===== src/rtl/cpu_mem_arbiter_if.sv =====
// Signal bundle between the CPU core's fetch and load/store ports, the
// memory arbiter, and the external memory/IO bus.
interface cpu_mem_arbiter_if #(
    parameter int ADDR_WIDTH = 32,
    parameter int DATA_WIDTH = 32
);
    // Instruction-fetch port
    logic                  if_req;
    logic [ADDR_WIDTH-1:0] if_addr;
    logic [DATA_WIDTH-1:0] if_rdata;
    logic                  if_done;

    // Load/store port
    logic                  ls_req;
    logic                  ls_we;
    logic [ADDR_WIDTH-1:0] ls_addr;
    logic [DATA_WIDTH-1:0] ls_wdata;
    logic [DATA_WIDTH-1:0] ls_rdata;
    logic                  ls_done;

    // External memory bus
    logic [ADDR_WIDTH-1:0] mem_addr;
    logic [DATA_WIDTH-1:0] mem_wdata;
    logic                  mem_rd;
    logic                  mem_wr;
    logic [DATA_WIDTH-1:0] mem_rdata;
    logic                  mem_ready;

    // Watchdog abort flag, qualifies whichever done pulse is high
    logic                  err;

    // Arbiter view
    modport slave (
        input  if_req, if_addr, ls_req, ls_we, ls_addr, ls_wdata,
               mem_rdata, mem_ready,
        output if_rdata, if_done, ls_rdata, ls_done,
               mem_addr, mem_wdata, mem_rd, mem_wr, err
    );

    // Requester and memory view
    modport master (
        output if_req, if_addr, ls_req, ls_we, ls_addr, ls_wdata,
               mem_rdata, mem_ready,
        input  if_rdata, if_done, ls_rdata, ls_done,
               mem_addr, mem_wdata, mem_rd, mem_wr, err
    );
endinterface


===== src/rtl/cpu_mem_arbiter.sv =====
// Shares one external memory bus between the instruction-fetch (IF) and
// load/store (LS) ports. Each transfer is a one-cycle BEGIN strobe followed
// by a WAIT for mem_ready. Simultaneous requests alternate round-robin, and
// an optional wait-cycle watchdog aborts hung transfers with err=1.
module cpu_mem_arbiter #(
    parameter int ADDR_WIDTH = 32,
    parameter int DATA_WIDTH = 32,
    parameter int TIMEOUT    = 255
) (
    input logic             clk,
    input logic             reset,
    cpu_mem_arbiter_if.slave bus
);

    typedef enum logic [2:0] {
        IDLE     = 3'd0,
        IF_BEGIN = 3'd1,
        IF_WAIT  = 3'd2,
        LS_BEGIN = 3'd3,
        LS_WAIT  = 3'd4
    } state_t;

    typedef enum logic {
        GRANT_IF = 1'b0,
        GRANT_LS = 1'b1
    } grant_t;

    localparam bit         WATCHDOG_EN = (TIMEOUT != 0);
    localparam logic [7:0] TIMEOUT_CNT = 8'(TIMEOUT);

    state_t                state;
    state_t                state_next;
    grant_t                last_grant;
    logic [7:0]            wait_cnt;
    logic                  ls_we_q;
    logic [ADDR_WIDTH-1:0] mem_addr_q;
    logic [DATA_WIDTH-1:0] mem_wdata_q;
    logic [DATA_WIDTH-1:0] if_rdata_q;
    logic [DATA_WIDTH-1:0] ls_rdata_q;
    logic                  if_done_q;
    logic                  ls_done_q;
    logic                  err_q;
    logic                  mem_rd_d;
    logic                  mem_wr_d;

    // A port whose done is high this cycle is not eligible, so a req held
    // across the done pulse cannot restart the same transfer.
    logic if_elig;
    logic ls_elig;
    logic in_wait;
    logic timed_out;

    assign if_elig   = bus.if_req & ~if_done_q;
    assign ls_elig   = bus.ls_req & ~ls_done_q;
    assign in_wait   = (state == IF_WAIT) || (state == LS_WAIT);
    // mem_ready on the same edge wins over the watchdog.
    assign timed_out = WATCHDOG_EN && !bus.mem_ready && (wait_cnt == TIMEOUT_CNT);

    // State register
    always_ff @(posedge clk) begin
        // NOTE: clocked state uses non-blocking assignments so every flop
        // samples pre-edge values regardless of block ordering.
        if (reset) state <= IDLE;
        else       state <= state_next;
    end

    // Next state: arbitrate in IDLE, step BEGIN->WAIT, leave WAIT on ready or watchdog
    always_comb begin
        // NOTE: defaulting first means no path leaves state_next unassigned,
        // so no latch is inferred.
        state_next = IDLE;
        case (state)
            IDLE: begin
                if (if_elig && ls_elig)
                    state_next = (last_grant == GRANT_IF) ? LS_BEGIN : IF_BEGIN;
                else if (if_elig)
                    state_next = IF_BEGIN;
                else if (ls_elig)
                    state_next = LS_BEGIN;
                else
                    state_next = IDLE;
            end
            IF_BEGIN: state_next = IF_WAIT;
            IF_WAIT:  state_next = (bus.mem_ready || timed_out) ? IDLE : IF_WAIT;
            LS_BEGIN: state_next = LS_WAIT;
            LS_WAIT:  state_next = (bus.mem_ready || timed_out) ? IDLE : LS_WAIT;
            default:  state_next = IDLE;
        endcase
    end

    // Bus strobes, decoded from the state register for the single BEGIN cycle
    always_comb begin
        mem_rd_d = 1'b0;
        mem_wr_d = 1'b0;
        case (state)
            IF_BEGIN: mem_rd_d = 1'b1;
            LS_BEGIN: begin
                mem_rd_d = ~ls_we_q;
                mem_wr_d = ls_we_q;
            end
            default: ;
        endcase
    end

    // Datapath: latch the request on grant, count wait cycles, deliver done/rdata/err
    always_ff @(posedge clk) begin
        if (reset) begin
            // NOTE: data registers are cleared too, so the bus and the
            // rdata outputs read as zero after reset rather than as stale data.
            last_grant  <= GRANT_IF;
            wait_cnt    <= '0;
            ls_we_q     <= 1'b0;
            mem_addr_q  <= '0;
            mem_wdata_q <= '0;
            if_rdata_q  <= '0;
            ls_rdata_q  <= '0;
            if_done_q   <= 1'b0;
            ls_done_q   <= 1'b0;
            err_q       <= 1'b0;
        end else begin
            if_done_q <= 1'b0;
            ls_done_q <= 1'b0;
            err_q     <= 1'b0;

            if (in_wait) wait_cnt <= wait_cnt + 8'd1;

            if (state == IDLE && state_next == IF_BEGIN) begin
                mem_addr_q <= bus.if_addr;
                last_grant <= GRANT_IF;
                wait_cnt   <= '0;
            end

            if (state == IDLE && state_next == LS_BEGIN) begin
                mem_addr_q  <= bus.ls_addr;
                mem_wdata_q <= bus.ls_wdata;
                ls_we_q     <= bus.ls_we;
                last_grant  <= GRANT_LS;
                wait_cnt    <= '0;
            end

            if (state == IF_WAIT) begin
                if (bus.mem_ready) begin
                    if_done_q  <= 1'b1;
                    if_rdata_q <= bus.mem_rdata;
                end else if (timed_out) begin
                    if_done_q  <= 1'b1;
                    err_q      <= 1'b1;
                    if_rdata_q <= '0;
                end
            end

            if (state == LS_WAIT) begin
                if (bus.mem_ready) begin
                    ls_done_q <= 1'b1;
                    // A store returns no data; ls_rdata keeps its old value.
                    if (!ls_we_q) ls_rdata_q <= bus.mem_rdata;
                end else if (timed_out) begin
                    ls_done_q  <= 1'b1;
                    err_q      <= 1'b1;
                    ls_rdata_q <= '0;
                end
            end
        end
    end

    assign bus.mem_addr  = mem_addr_q;
    assign bus.mem_wdata = mem_wdata_q;
    assign bus.mem_rd    = mem_rd_d;
    assign bus.mem_wr    = mem_wr_d;
    assign bus.if_rdata  = if_rdata_q;
    assign bus.if_done   = if_done_q;
    assign bus.ls_rdata  = ls_rdata_q;
    assign bus.ls_done   = ls_done_q;
    assign bus.err       = err_q;

endmodule


===== src/flat_wrapper.sv =====
// flat-port wrapper written by rule: the top's interface ports become plain ports
module cpu_mem_arbiter_flat 
#(
    parameter int ADDR_WIDTH = 32,
    parameter int DATA_WIDTH = 32,
    parameter int TIMEOUT    = 255
)
  (clk, reset, bus_if_req, bus_if_addr, bus_ls_req, bus_ls_we, bus_ls_addr, bus_ls_wdata, bus_mem_rdata, bus_mem_ready, bus_if_rdata, bus_if_done, bus_ls_rdata, bus_ls_done, bus_mem_addr, bus_mem_wdata, bus_mem_rd, bus_mem_wr, bus_err);
  cpu_mem_arbiter_if #(.ADDR_WIDTH(ADDR_WIDTH), .DATA_WIDTH(DATA_WIDTH)) bus_i ();
  input logic clk;
  input logic reset;
  input wire logic [$bits(bus_i.if_req)-1:0] bus_if_req;
  input wire logic [$bits(bus_i.if_addr)-1:0] bus_if_addr;
  input wire logic [$bits(bus_i.ls_req)-1:0] bus_ls_req;
  input wire logic [$bits(bus_i.ls_we)-1:0] bus_ls_we;
  input wire logic [$bits(bus_i.ls_addr)-1:0] bus_ls_addr;
  input wire logic [$bits(bus_i.ls_wdata)-1:0] bus_ls_wdata;
  input wire logic [$bits(bus_i.mem_rdata)-1:0] bus_mem_rdata;
  input wire logic [$bits(bus_i.mem_ready)-1:0] bus_mem_ready;
  output wire logic [$bits(bus_i.if_rdata)-1:0] bus_if_rdata;
  output wire logic [$bits(bus_i.if_done)-1:0] bus_if_done;
  output wire logic [$bits(bus_i.ls_rdata)-1:0] bus_ls_rdata;
  output wire logic [$bits(bus_i.ls_done)-1:0] bus_ls_done;
  output wire logic [$bits(bus_i.mem_addr)-1:0] bus_mem_addr;
  output wire logic [$bits(bus_i.mem_wdata)-1:0] bus_mem_wdata;
  output wire logic [$bits(bus_i.mem_rd)-1:0] bus_mem_rd;
  output wire logic [$bits(bus_i.mem_wr)-1:0] bus_mem_wr;
  output wire logic [$bits(bus_i.err)-1:0] bus_err;
  assign bus_i.if_req = bus_if_req;
  assign bus_i.if_addr = bus_if_addr;
  assign bus_i.ls_req = bus_ls_req;
  assign bus_i.ls_we = bus_ls_we;
  assign bus_i.ls_addr = bus_ls_addr;
  assign bus_i.ls_wdata = bus_ls_wdata;
  assign bus_i.mem_rdata = bus_mem_rdata;
  assign bus_i.mem_ready = bus_mem_ready;
  assign bus_if_rdata = bus_i.if_rdata;
  assign bus_if_done = bus_i.if_done;
  assign bus_ls_rdata = bus_i.ls_rdata;
  assign bus_ls_done = bus_i.ls_done;
  assign bus_mem_addr = bus_i.mem_addr;
  assign bus_mem_wdata = bus_i.mem_wdata;
  assign bus_mem_rd = bus_i.mem_rd;
  assign bus_mem_wr = bus_i.mem_wr;
  assign bus_err = bus_i.err;
  cpu_mem_arbiter #(.ADDR_WIDTH(ADDR_WIDTH), .DATA_WIDTH(DATA_WIDTH), .TIMEOUT(TIMEOUT)) u_core (.clk(clk), .reset(reset), .bus(bus_i));
endmodule

===== config.mk =====
export PLATFORM = ihp-sg13g2
export DESIGN_NAME = cpu_mem_arbiter_flat
export DESIGN_NICKNAME = d
export VERILOG_FILES = /design/src/rtl/cpu_mem_arbiter_if.sv /design/src/rtl/cpu_mem_arbiter.sv /design/src/flat_wrapper.sv
export SDC_FILE = /design/constraint.sdc
export NUM_CORES = 1
export LEC_CHECK = 0
export ABC_AREA = 1
export BUFFER_PORTS_ARGS = -buffer_cell sg13g2_buf_2
export CAP_MARGIN = 20
export CORE_MARGIN = 20
export CORE_UTILIZATION = 30
export CTS_BUF_LIST = sg13g2_buf_4 sg13g2_buf_8
export DETAILED_ROUTE_END_ITERATION = 6
export PLACE_DENSITY = 0.49
export SLEW_MARGIN = 25
export SYNTH_ARGS = -nofsm -noshare
export SYNTH_HDL_FRONTEND = slang
export SYNTH_SLANG_ARGS = --single-unit

===== constraint.sdc =====
create_clock -name clk -period 1.3 [get_ports clk]
set_input_delay 0.13 -clock clk [delete_from_list [all_inputs] [get_ports clk]]
set_output_delay 0.13 -clock clk [all_outputs]
set_load 0.03 [all_outputs]

==> flow_summary.toml, run 1 <==
[run_status]
status = "finished with violations"
violations = "fanout limit"

[cts]
cts.clk_slew.worst_paths_ps = 30
insertion_delay_ps = 300
clock_sinks = 144
cts_buffers = 49
cts_tree = "done"
clk_root_buffer_cell = "buf_8"
cts-htree-levels = 5
postCtsHoldBufs = 0
cts.path.max_buffers = 3

[drt]
vias = 6437
drc = 0
wl_um = 34100
first_iter_violations = 228
postRouteAntennaNets = 0
via_per_inst = 4.85
dr.pass1.iters = 4
wl_per_cell_um = 25.7

[critical_path]
ff2ff_path_depth = 9
startpoint_type = "flop"
cp.required_ps = 1480
worstSetupEndpointType = "flop"
worst-setup-path-type = "reg -> reg"
critical_path_arrival_ps = 1390
crit_fanout = 8

[timing]
fin_crit_ps = 1210
tightest_slew_ps = 283
max_slew_margin_pct = 88.7
slew_violations = 0
fin_worst_skew_ps = 5.55
fmax_mhz = 829
hold_viol = 0
worst_slack_ps = 94.2
drv_fanout = 1
setup_violations = 0
period_share_pct = 92.8

[final_layout]
multi_input_comb_area_um2 = 5130
nets = 1447
antennaDiodeCount = 0
fillers = 2777
seqCellArea_um2 = 7050
syn2layout_area_growth_pct = 37.0
finish.utilization_pct = 42.4
drive_gt1_share_pct = 36.4

[min_path]
min_path_cells = 3
hold_path_class = "in -> reg"

[pwr]
p_leak_nw = 1620
irDropWorstVdd_mv = 11.4
p_per_area_nw_per_um2 = 702

[global_routing]
grt_pass1_wl_um = 49600
overflow = 0
grt_pass1_vias = 7064
grt_max_degree = 17
grt_antenna_before_repair = 0
grt_usage_pct = 7.06

[placed_design]
gp_congestion = 0.532
portBuffers = 266
hpwl_um = 27800
pre_cts_slack_ps = 73.9

[floorplanning]
taps = 0
fp-row-count = 54
initial_core_util_pct = 31.0
core_um2 = 42800
io_pins = 267
die_h_um = 250
die_w_um = 250
dieArea_um2 = 62600

[synth]
netlist_instances = 805
netlist_area_um2 = 13300
ys_ff_latch = 144
yosysWarningCount = 1
yosysSeqAreaShare_pct = 53.2
ys_types = 27
syn_area_per_cell_um2 = 16.5

[job]
drv_cap = 0
==> cells in the mapped netlist (all sizes together) <==
| cell | number | share of area (%) |
|---|---|---|
| nand2 | 145 | 8.8 |
| tiehi | 1 | 0.055 |
| o21ai | 35 | 2.4 |
| nor2 | 74 | 5.7 |
| nand3 | 72 | 4.9 |
| nand2b | 96 | 6.6 |
| nor4 | 1 | 0.082 |
| nor2b | 1 | 0.068 |
| nor3 | 9 | 0.73 |
| dfrbpq | 144 | 53 |
| nand3b | 1 | 0.096 |
| inv | 51 | 2.2 |
| or2 | 1 | 0.068 |
| a21oi | 105 | 8.4 |
| xnor2 | 4 | 0.44 |
| buf | 61 | 5.9 |
| nand4 | 1 | 0.082 |
| and2 | 3 | 0.21 |
==> cell type report <==
cell class	instances	share of cell area [%]
Multi-Input combinational cell	548	28.2
Clock buffer	49	6.36
Tie cell	144	5.75
Sequential cell	144	38.8
Clock inverter	16	0.480
Inverter	51	1.61
Timing Repair Buffer	375	18.7
==> metal layers <==
layer | GRT usage, % | share of wire (%) | up-vias | routed length (um)
Metal5 | 0 | 0 | - | 0
Metal4 | 0 | 0.37 | 0 | 126
Metal3 | 12.7 | 49 | 30 | 16800
Metal2 | 15.8 | 50 | 2831 | 17200
Metal1 | - | - | 3576 | -
==> placed cells by master, fill, tap and decap left out, drive strengths merged <==
cell type    n
buf        424
nand2      145
dfrbpq     144
tiehi      144
a21oi      105
nand2b      96
nor2        74
nand3       72
inv         67
o21ai       35
nor3         9
xnor2        4
and2         3
nor2b        1
nand3b       1
nand4        1
or2          1
nor4         1
==> logic make-up (layout without fill, tap and decap cells) <==
group / after synthesis / after routing / share of synthesized area, %
buffers and inverters: 112 / 491 / 8.09
xor gates and xnor gates: 4 / 4 / 0.438
DFF: 144 / 144 / 53.2
AOI/OAI and AO/OA: 140 / 140 / 10.8
other: 1 / 144 / 0.0548
and+or+nand+nor: 404 / 404 / 27.4
==> worst max-delay path, stage by stage (launching register included) <==
cell      delay (ps)
dfrbpq_1         200
nand2_2           80
nor3_2           100
nand3_1          130
nand2_2           90
and2_1           140
buf_8            110
buf_2            140
nor2_2            50
nor2_2            50
==> path summary, 6_finish.rpt <==
kind	startpoint	endpoint	slack, ps
min	bus_ls_wdata[0]	u_core.bus.mem_wdata[0]	40
max	u_core.wait_cnt[2]	u_core.bus.ls_rdata[16]	90
max reg2reg	u_core.wait_cnt[2]	u_core.bus.ls_rdata[16]	90
min reg2reg	u_core.bus.mem_wdata[12]	u_core.bus.mem_wdata[12]	280
==> timing repair <==
item                                    4_1_cts  5_1_grt
gates resized for setup                       0        3
setup buffers                                 0        9
endpoints found under the setup margin        0       81
==> sequential cells by signal, summed over array words and instances (netlist names), 3 cells and up <==
register / cells
u_core.bus.ls_rdata: 32
u_core.bus.if_rdata: 32
u_core.bus.mem_wdata: 32
u_core.bus.mem_addr: 32
u_core.state: 3
u_core.wait_cnt: 8
==> stage by stage <==
| step | setup TNS [ps] | total power [mW] | instance area [um2] | cells | hold WS (ps) |
|---|---|---|---|---|---|
| 6_report | 0 | 12.7 | 18200 | 1327 | 35.3 |
| 5_1_grt | -42.4 | 13.3 | 18200 | 1327 | 2.15 |
| 4_1_cts | 0 | 12.8 | 18100 | 1318 | 6.03 |
| 3_5_place_dp | 0 | 8.52 | 16800 | 1253 | 277 |
| 3_3_place_gp | 0 | 8.51 | 16800 | 1253 | 275 |
| 2_1_floorplan | 0 | 7.80 | 14300 | 948 | 268 |
==> power by group <==
group          internal (mW)  switching [mW]  total [mW]
registers               6.48           0.123        6.60
logic                  0.702            1.16        1.86
clock network           2.79            1.48        4.28
total                   9.97            2.77        12.7
No activity file was read; power rests on OpenSTA's default activity.
==> run 2, diff against run 1 <==
--- a/config.mk
+++ b/config.mk
@@ -13,6 +13,7 @@
 export CTS_BUF_LIST = sg13g2_buf_4 sg13g2_buf_8
 export DETAILED_ROUTE_END_ITERATION = 6
 export PLACE_DENSITY = 0.49
+export RECOVER_POWER = 25
 export SLEW_MARGIN = 25
 export SYNTH_ARGS = -nofsm -noshare
 export SYNTH_HDL_FRONTEND = slang
==> constraint.sdc (replaced) <==
create_clock -name clk -period 1.3 [get_ports clk]
set_input_delay 0.065 -clock clk [delete_from_list [all_inputs] [get_ports clk]]
set_output_delay 0.065 -clock clk [all_outputs]
set_load 0.03 [all_outputs]
==> run 2 against run 1 <==
  * The flow still finishes with violations (fanout limit)
  * Via count up 2.3%
  * Power up 0.28%
  * Die area is the same
  * Critical path type unchanged
  * Largest power group unchanged
  * Highest routed layer unchanged
==> flow_summary.toml, run 2 (synthesis results as in run 1) <==
[critical_path]
cp.required_ps = 1480
worst-setup-path-type = "reg -> reg"
startpoint_type = "flop"
worstSetupEndpointType = "flop"
crit_fanout = 7
ff2ff_path_depth = 9
critical_path_arrival_ps = 1370

[final_layout]
drive_gt1_share_pct = 29.9
syn2layout_area_growth_pct = 40.8
final_cell_mix = "215 x buf_2, 151 x buf_1, 144 x dfrbpq_1, 144 x tiehi, 112 x nand2_1"
instances_no_fill = 1370
final_common_cell = "buf_2"
nets = 1490
antennaDiodeCount = 0
fillers = 2748

[drt]
postRouteAntennaNets = 0
via_per_inst = 4.81
first_iter_violations = 210
wl_um = 34700
metal3RoutedLength_um = 16800
metal4_length_um = 146
wl_metal2_um = 17800
dr.pass1.iters = 4
wl_per_cell_um = 25.3
vias = 6586
drc = 0

[job]
drv_cap = 0

[cts]
clock_sinks = 144
cts.clk_slew.worst_paths_ps = 30
cts_buffers = 49
cts-htree-levels = 5
insertion_delay_ps = 300
clk_root_buffer_cell = "buf_8"
cts.path.max_buffers = 3
cts_tree = "done"

[floorplanning]
fp-row-count = 54
core_um2 = 42800
die_w_um = 250
die_h_um = 250
initial_core_util_pct = 31.0
taps = 0
io_pins = 267
dieArea_um2 = 62600

[min_path]
hold_path_class = "in -> reg"
min_path_cells = 4

[global_routing]
grt_antenna_before_repair = 0
grt_max_degree = 17
grt_pass1_wl_um = 50800
grt_pass1_vias = 7167
overflow = 0
grt_usage_pct = 7.21

[timing]
max_slew_margin_pct = 89.0
drv_fanout = 1
fin_crit_ps = 1190
fmax_mhz = 838
fin_hold_ws_ps = 24.5
hold_viol = 0
setup_violations = 0
setup_tns_ps = 0
period_share_pct = 91.8
tightest_slew_ps = 277
fin_worst_skew_ps = 4.87
rsz0062_at_grt = "no"
slew_violations = 0

[placed_design]
hpwl_um = 27900
portBuffers = 266
gp_congestion = 0.532
dp.cells = 1258

[pwr]
switching_power_mw = 2.80
clockPowerShare_pct = 33.7
p_per_area_nw_per_um2 = 685
p_int_mw = 9.98
p_leak_nw = 1590
swShare_pct = 21.9
p_seq_share_pct = 51.7
irDropWorstVdd_mv = 8.72
p_comb_share_pct = 14.6

[run_status]
violations = "fanout limit"
status = "finished with violations"
## run 2: changes by cell type in the layout (fill, tap and decap cells not counted), sizes merged
cell         before  now
dlygate4sd3       0   41
buf             424  426
## run 2: per-layer routing
| metal | GRT usage, % | up-vias | part of all wire [%] |
|---|---|---|---|
| Metal5 | 0 | - | 0 |
| Metal4 | 0 | 0 | 0.42 |
| Metal3 | 12.7 | 34 | 48 |
| Metal2 | 16.5 | 2875 | 51 |
| Metal1 | - | 3677 | - |
## run 2: through the flow
stage	area, um2	worst slack, ps	power [mW]	util [%]
global placement	16800	27.8	8.49	39.2
global route	18700	2.02	13.3	43.6
CTS	18700	21.7	12.9	43.7
finish	18700	107	12.8	43.6
floorplan	14300	248	7.80	-
detailed placement	16800	31.9	8.49	39.2
## run 2: what timing repair did
action,in CTS,in global routing
hold buffers,41,0
endpoints found under the setup margin,0,82
setup buffers,0,6
gates resized for setup,0,9
endpoints found under the hold margin,41,0
## run 2: cell type report
cell class / instances / area [um2] / share of cell area [%]
Sequential cell: 144 / 7050 / 37.8
Multi-Input combinational cell: 548 / 5130 / 27.5
Timing Repair Buffer: 418 / 3890 / 20.9
Clock buffer: 49 / 1160 / 6.19
Tie cell: 144 / 1050 / 5.60
Inverter: 51 / 292 / 1.57
Clock inverter: 16 / 87.1 / 0.467
## run 2: critical path: stages (launching register included)
cell and delay, ps:
dfrbpq_1 200, inv_2 50, nor3_2 120, nand3_1 140, nand2_2 90, and2_1 140, buf_8 110, buf_4 130
nor2_2 40, nor2_2 50
## run 2: worst paths after layout
| kind | start | end | slack [ps] |
|---|---|---|---|
| worst min register to register | u_core.bus.mem_wdata[21] | u_core.bus.mem_wdata[21] | 280 |
| worst min-delay path | bus_if_addr[17] | u_core.bus.mem_addr[17] | 20 |
| worst max register to register | u_core.wait_cnt[0] | u_core.bus.ls_rdata[13] | 110 |
| worst max-delay path | u_core.wait_cnt[0] | u_core.bus.ls_rdata[13] | 110 |
## run 2: power by group through the flow
| stage | logic, mW | registers (mW) | clock network (mW) |
|---|---|---|---|
| floorplan | 0.854 | 6.94 | 0 |
| global placement | 1.84 | 6.65 | 0 |
| detailed placement | 1.83 | 6.65 | 0 |
| finish | 1.87 | 6.60 | 4.31 |
| global route | 2.06 | 6.63 | 4.63 |
| CTS | 1.92 | 6.61 | 4.42 |
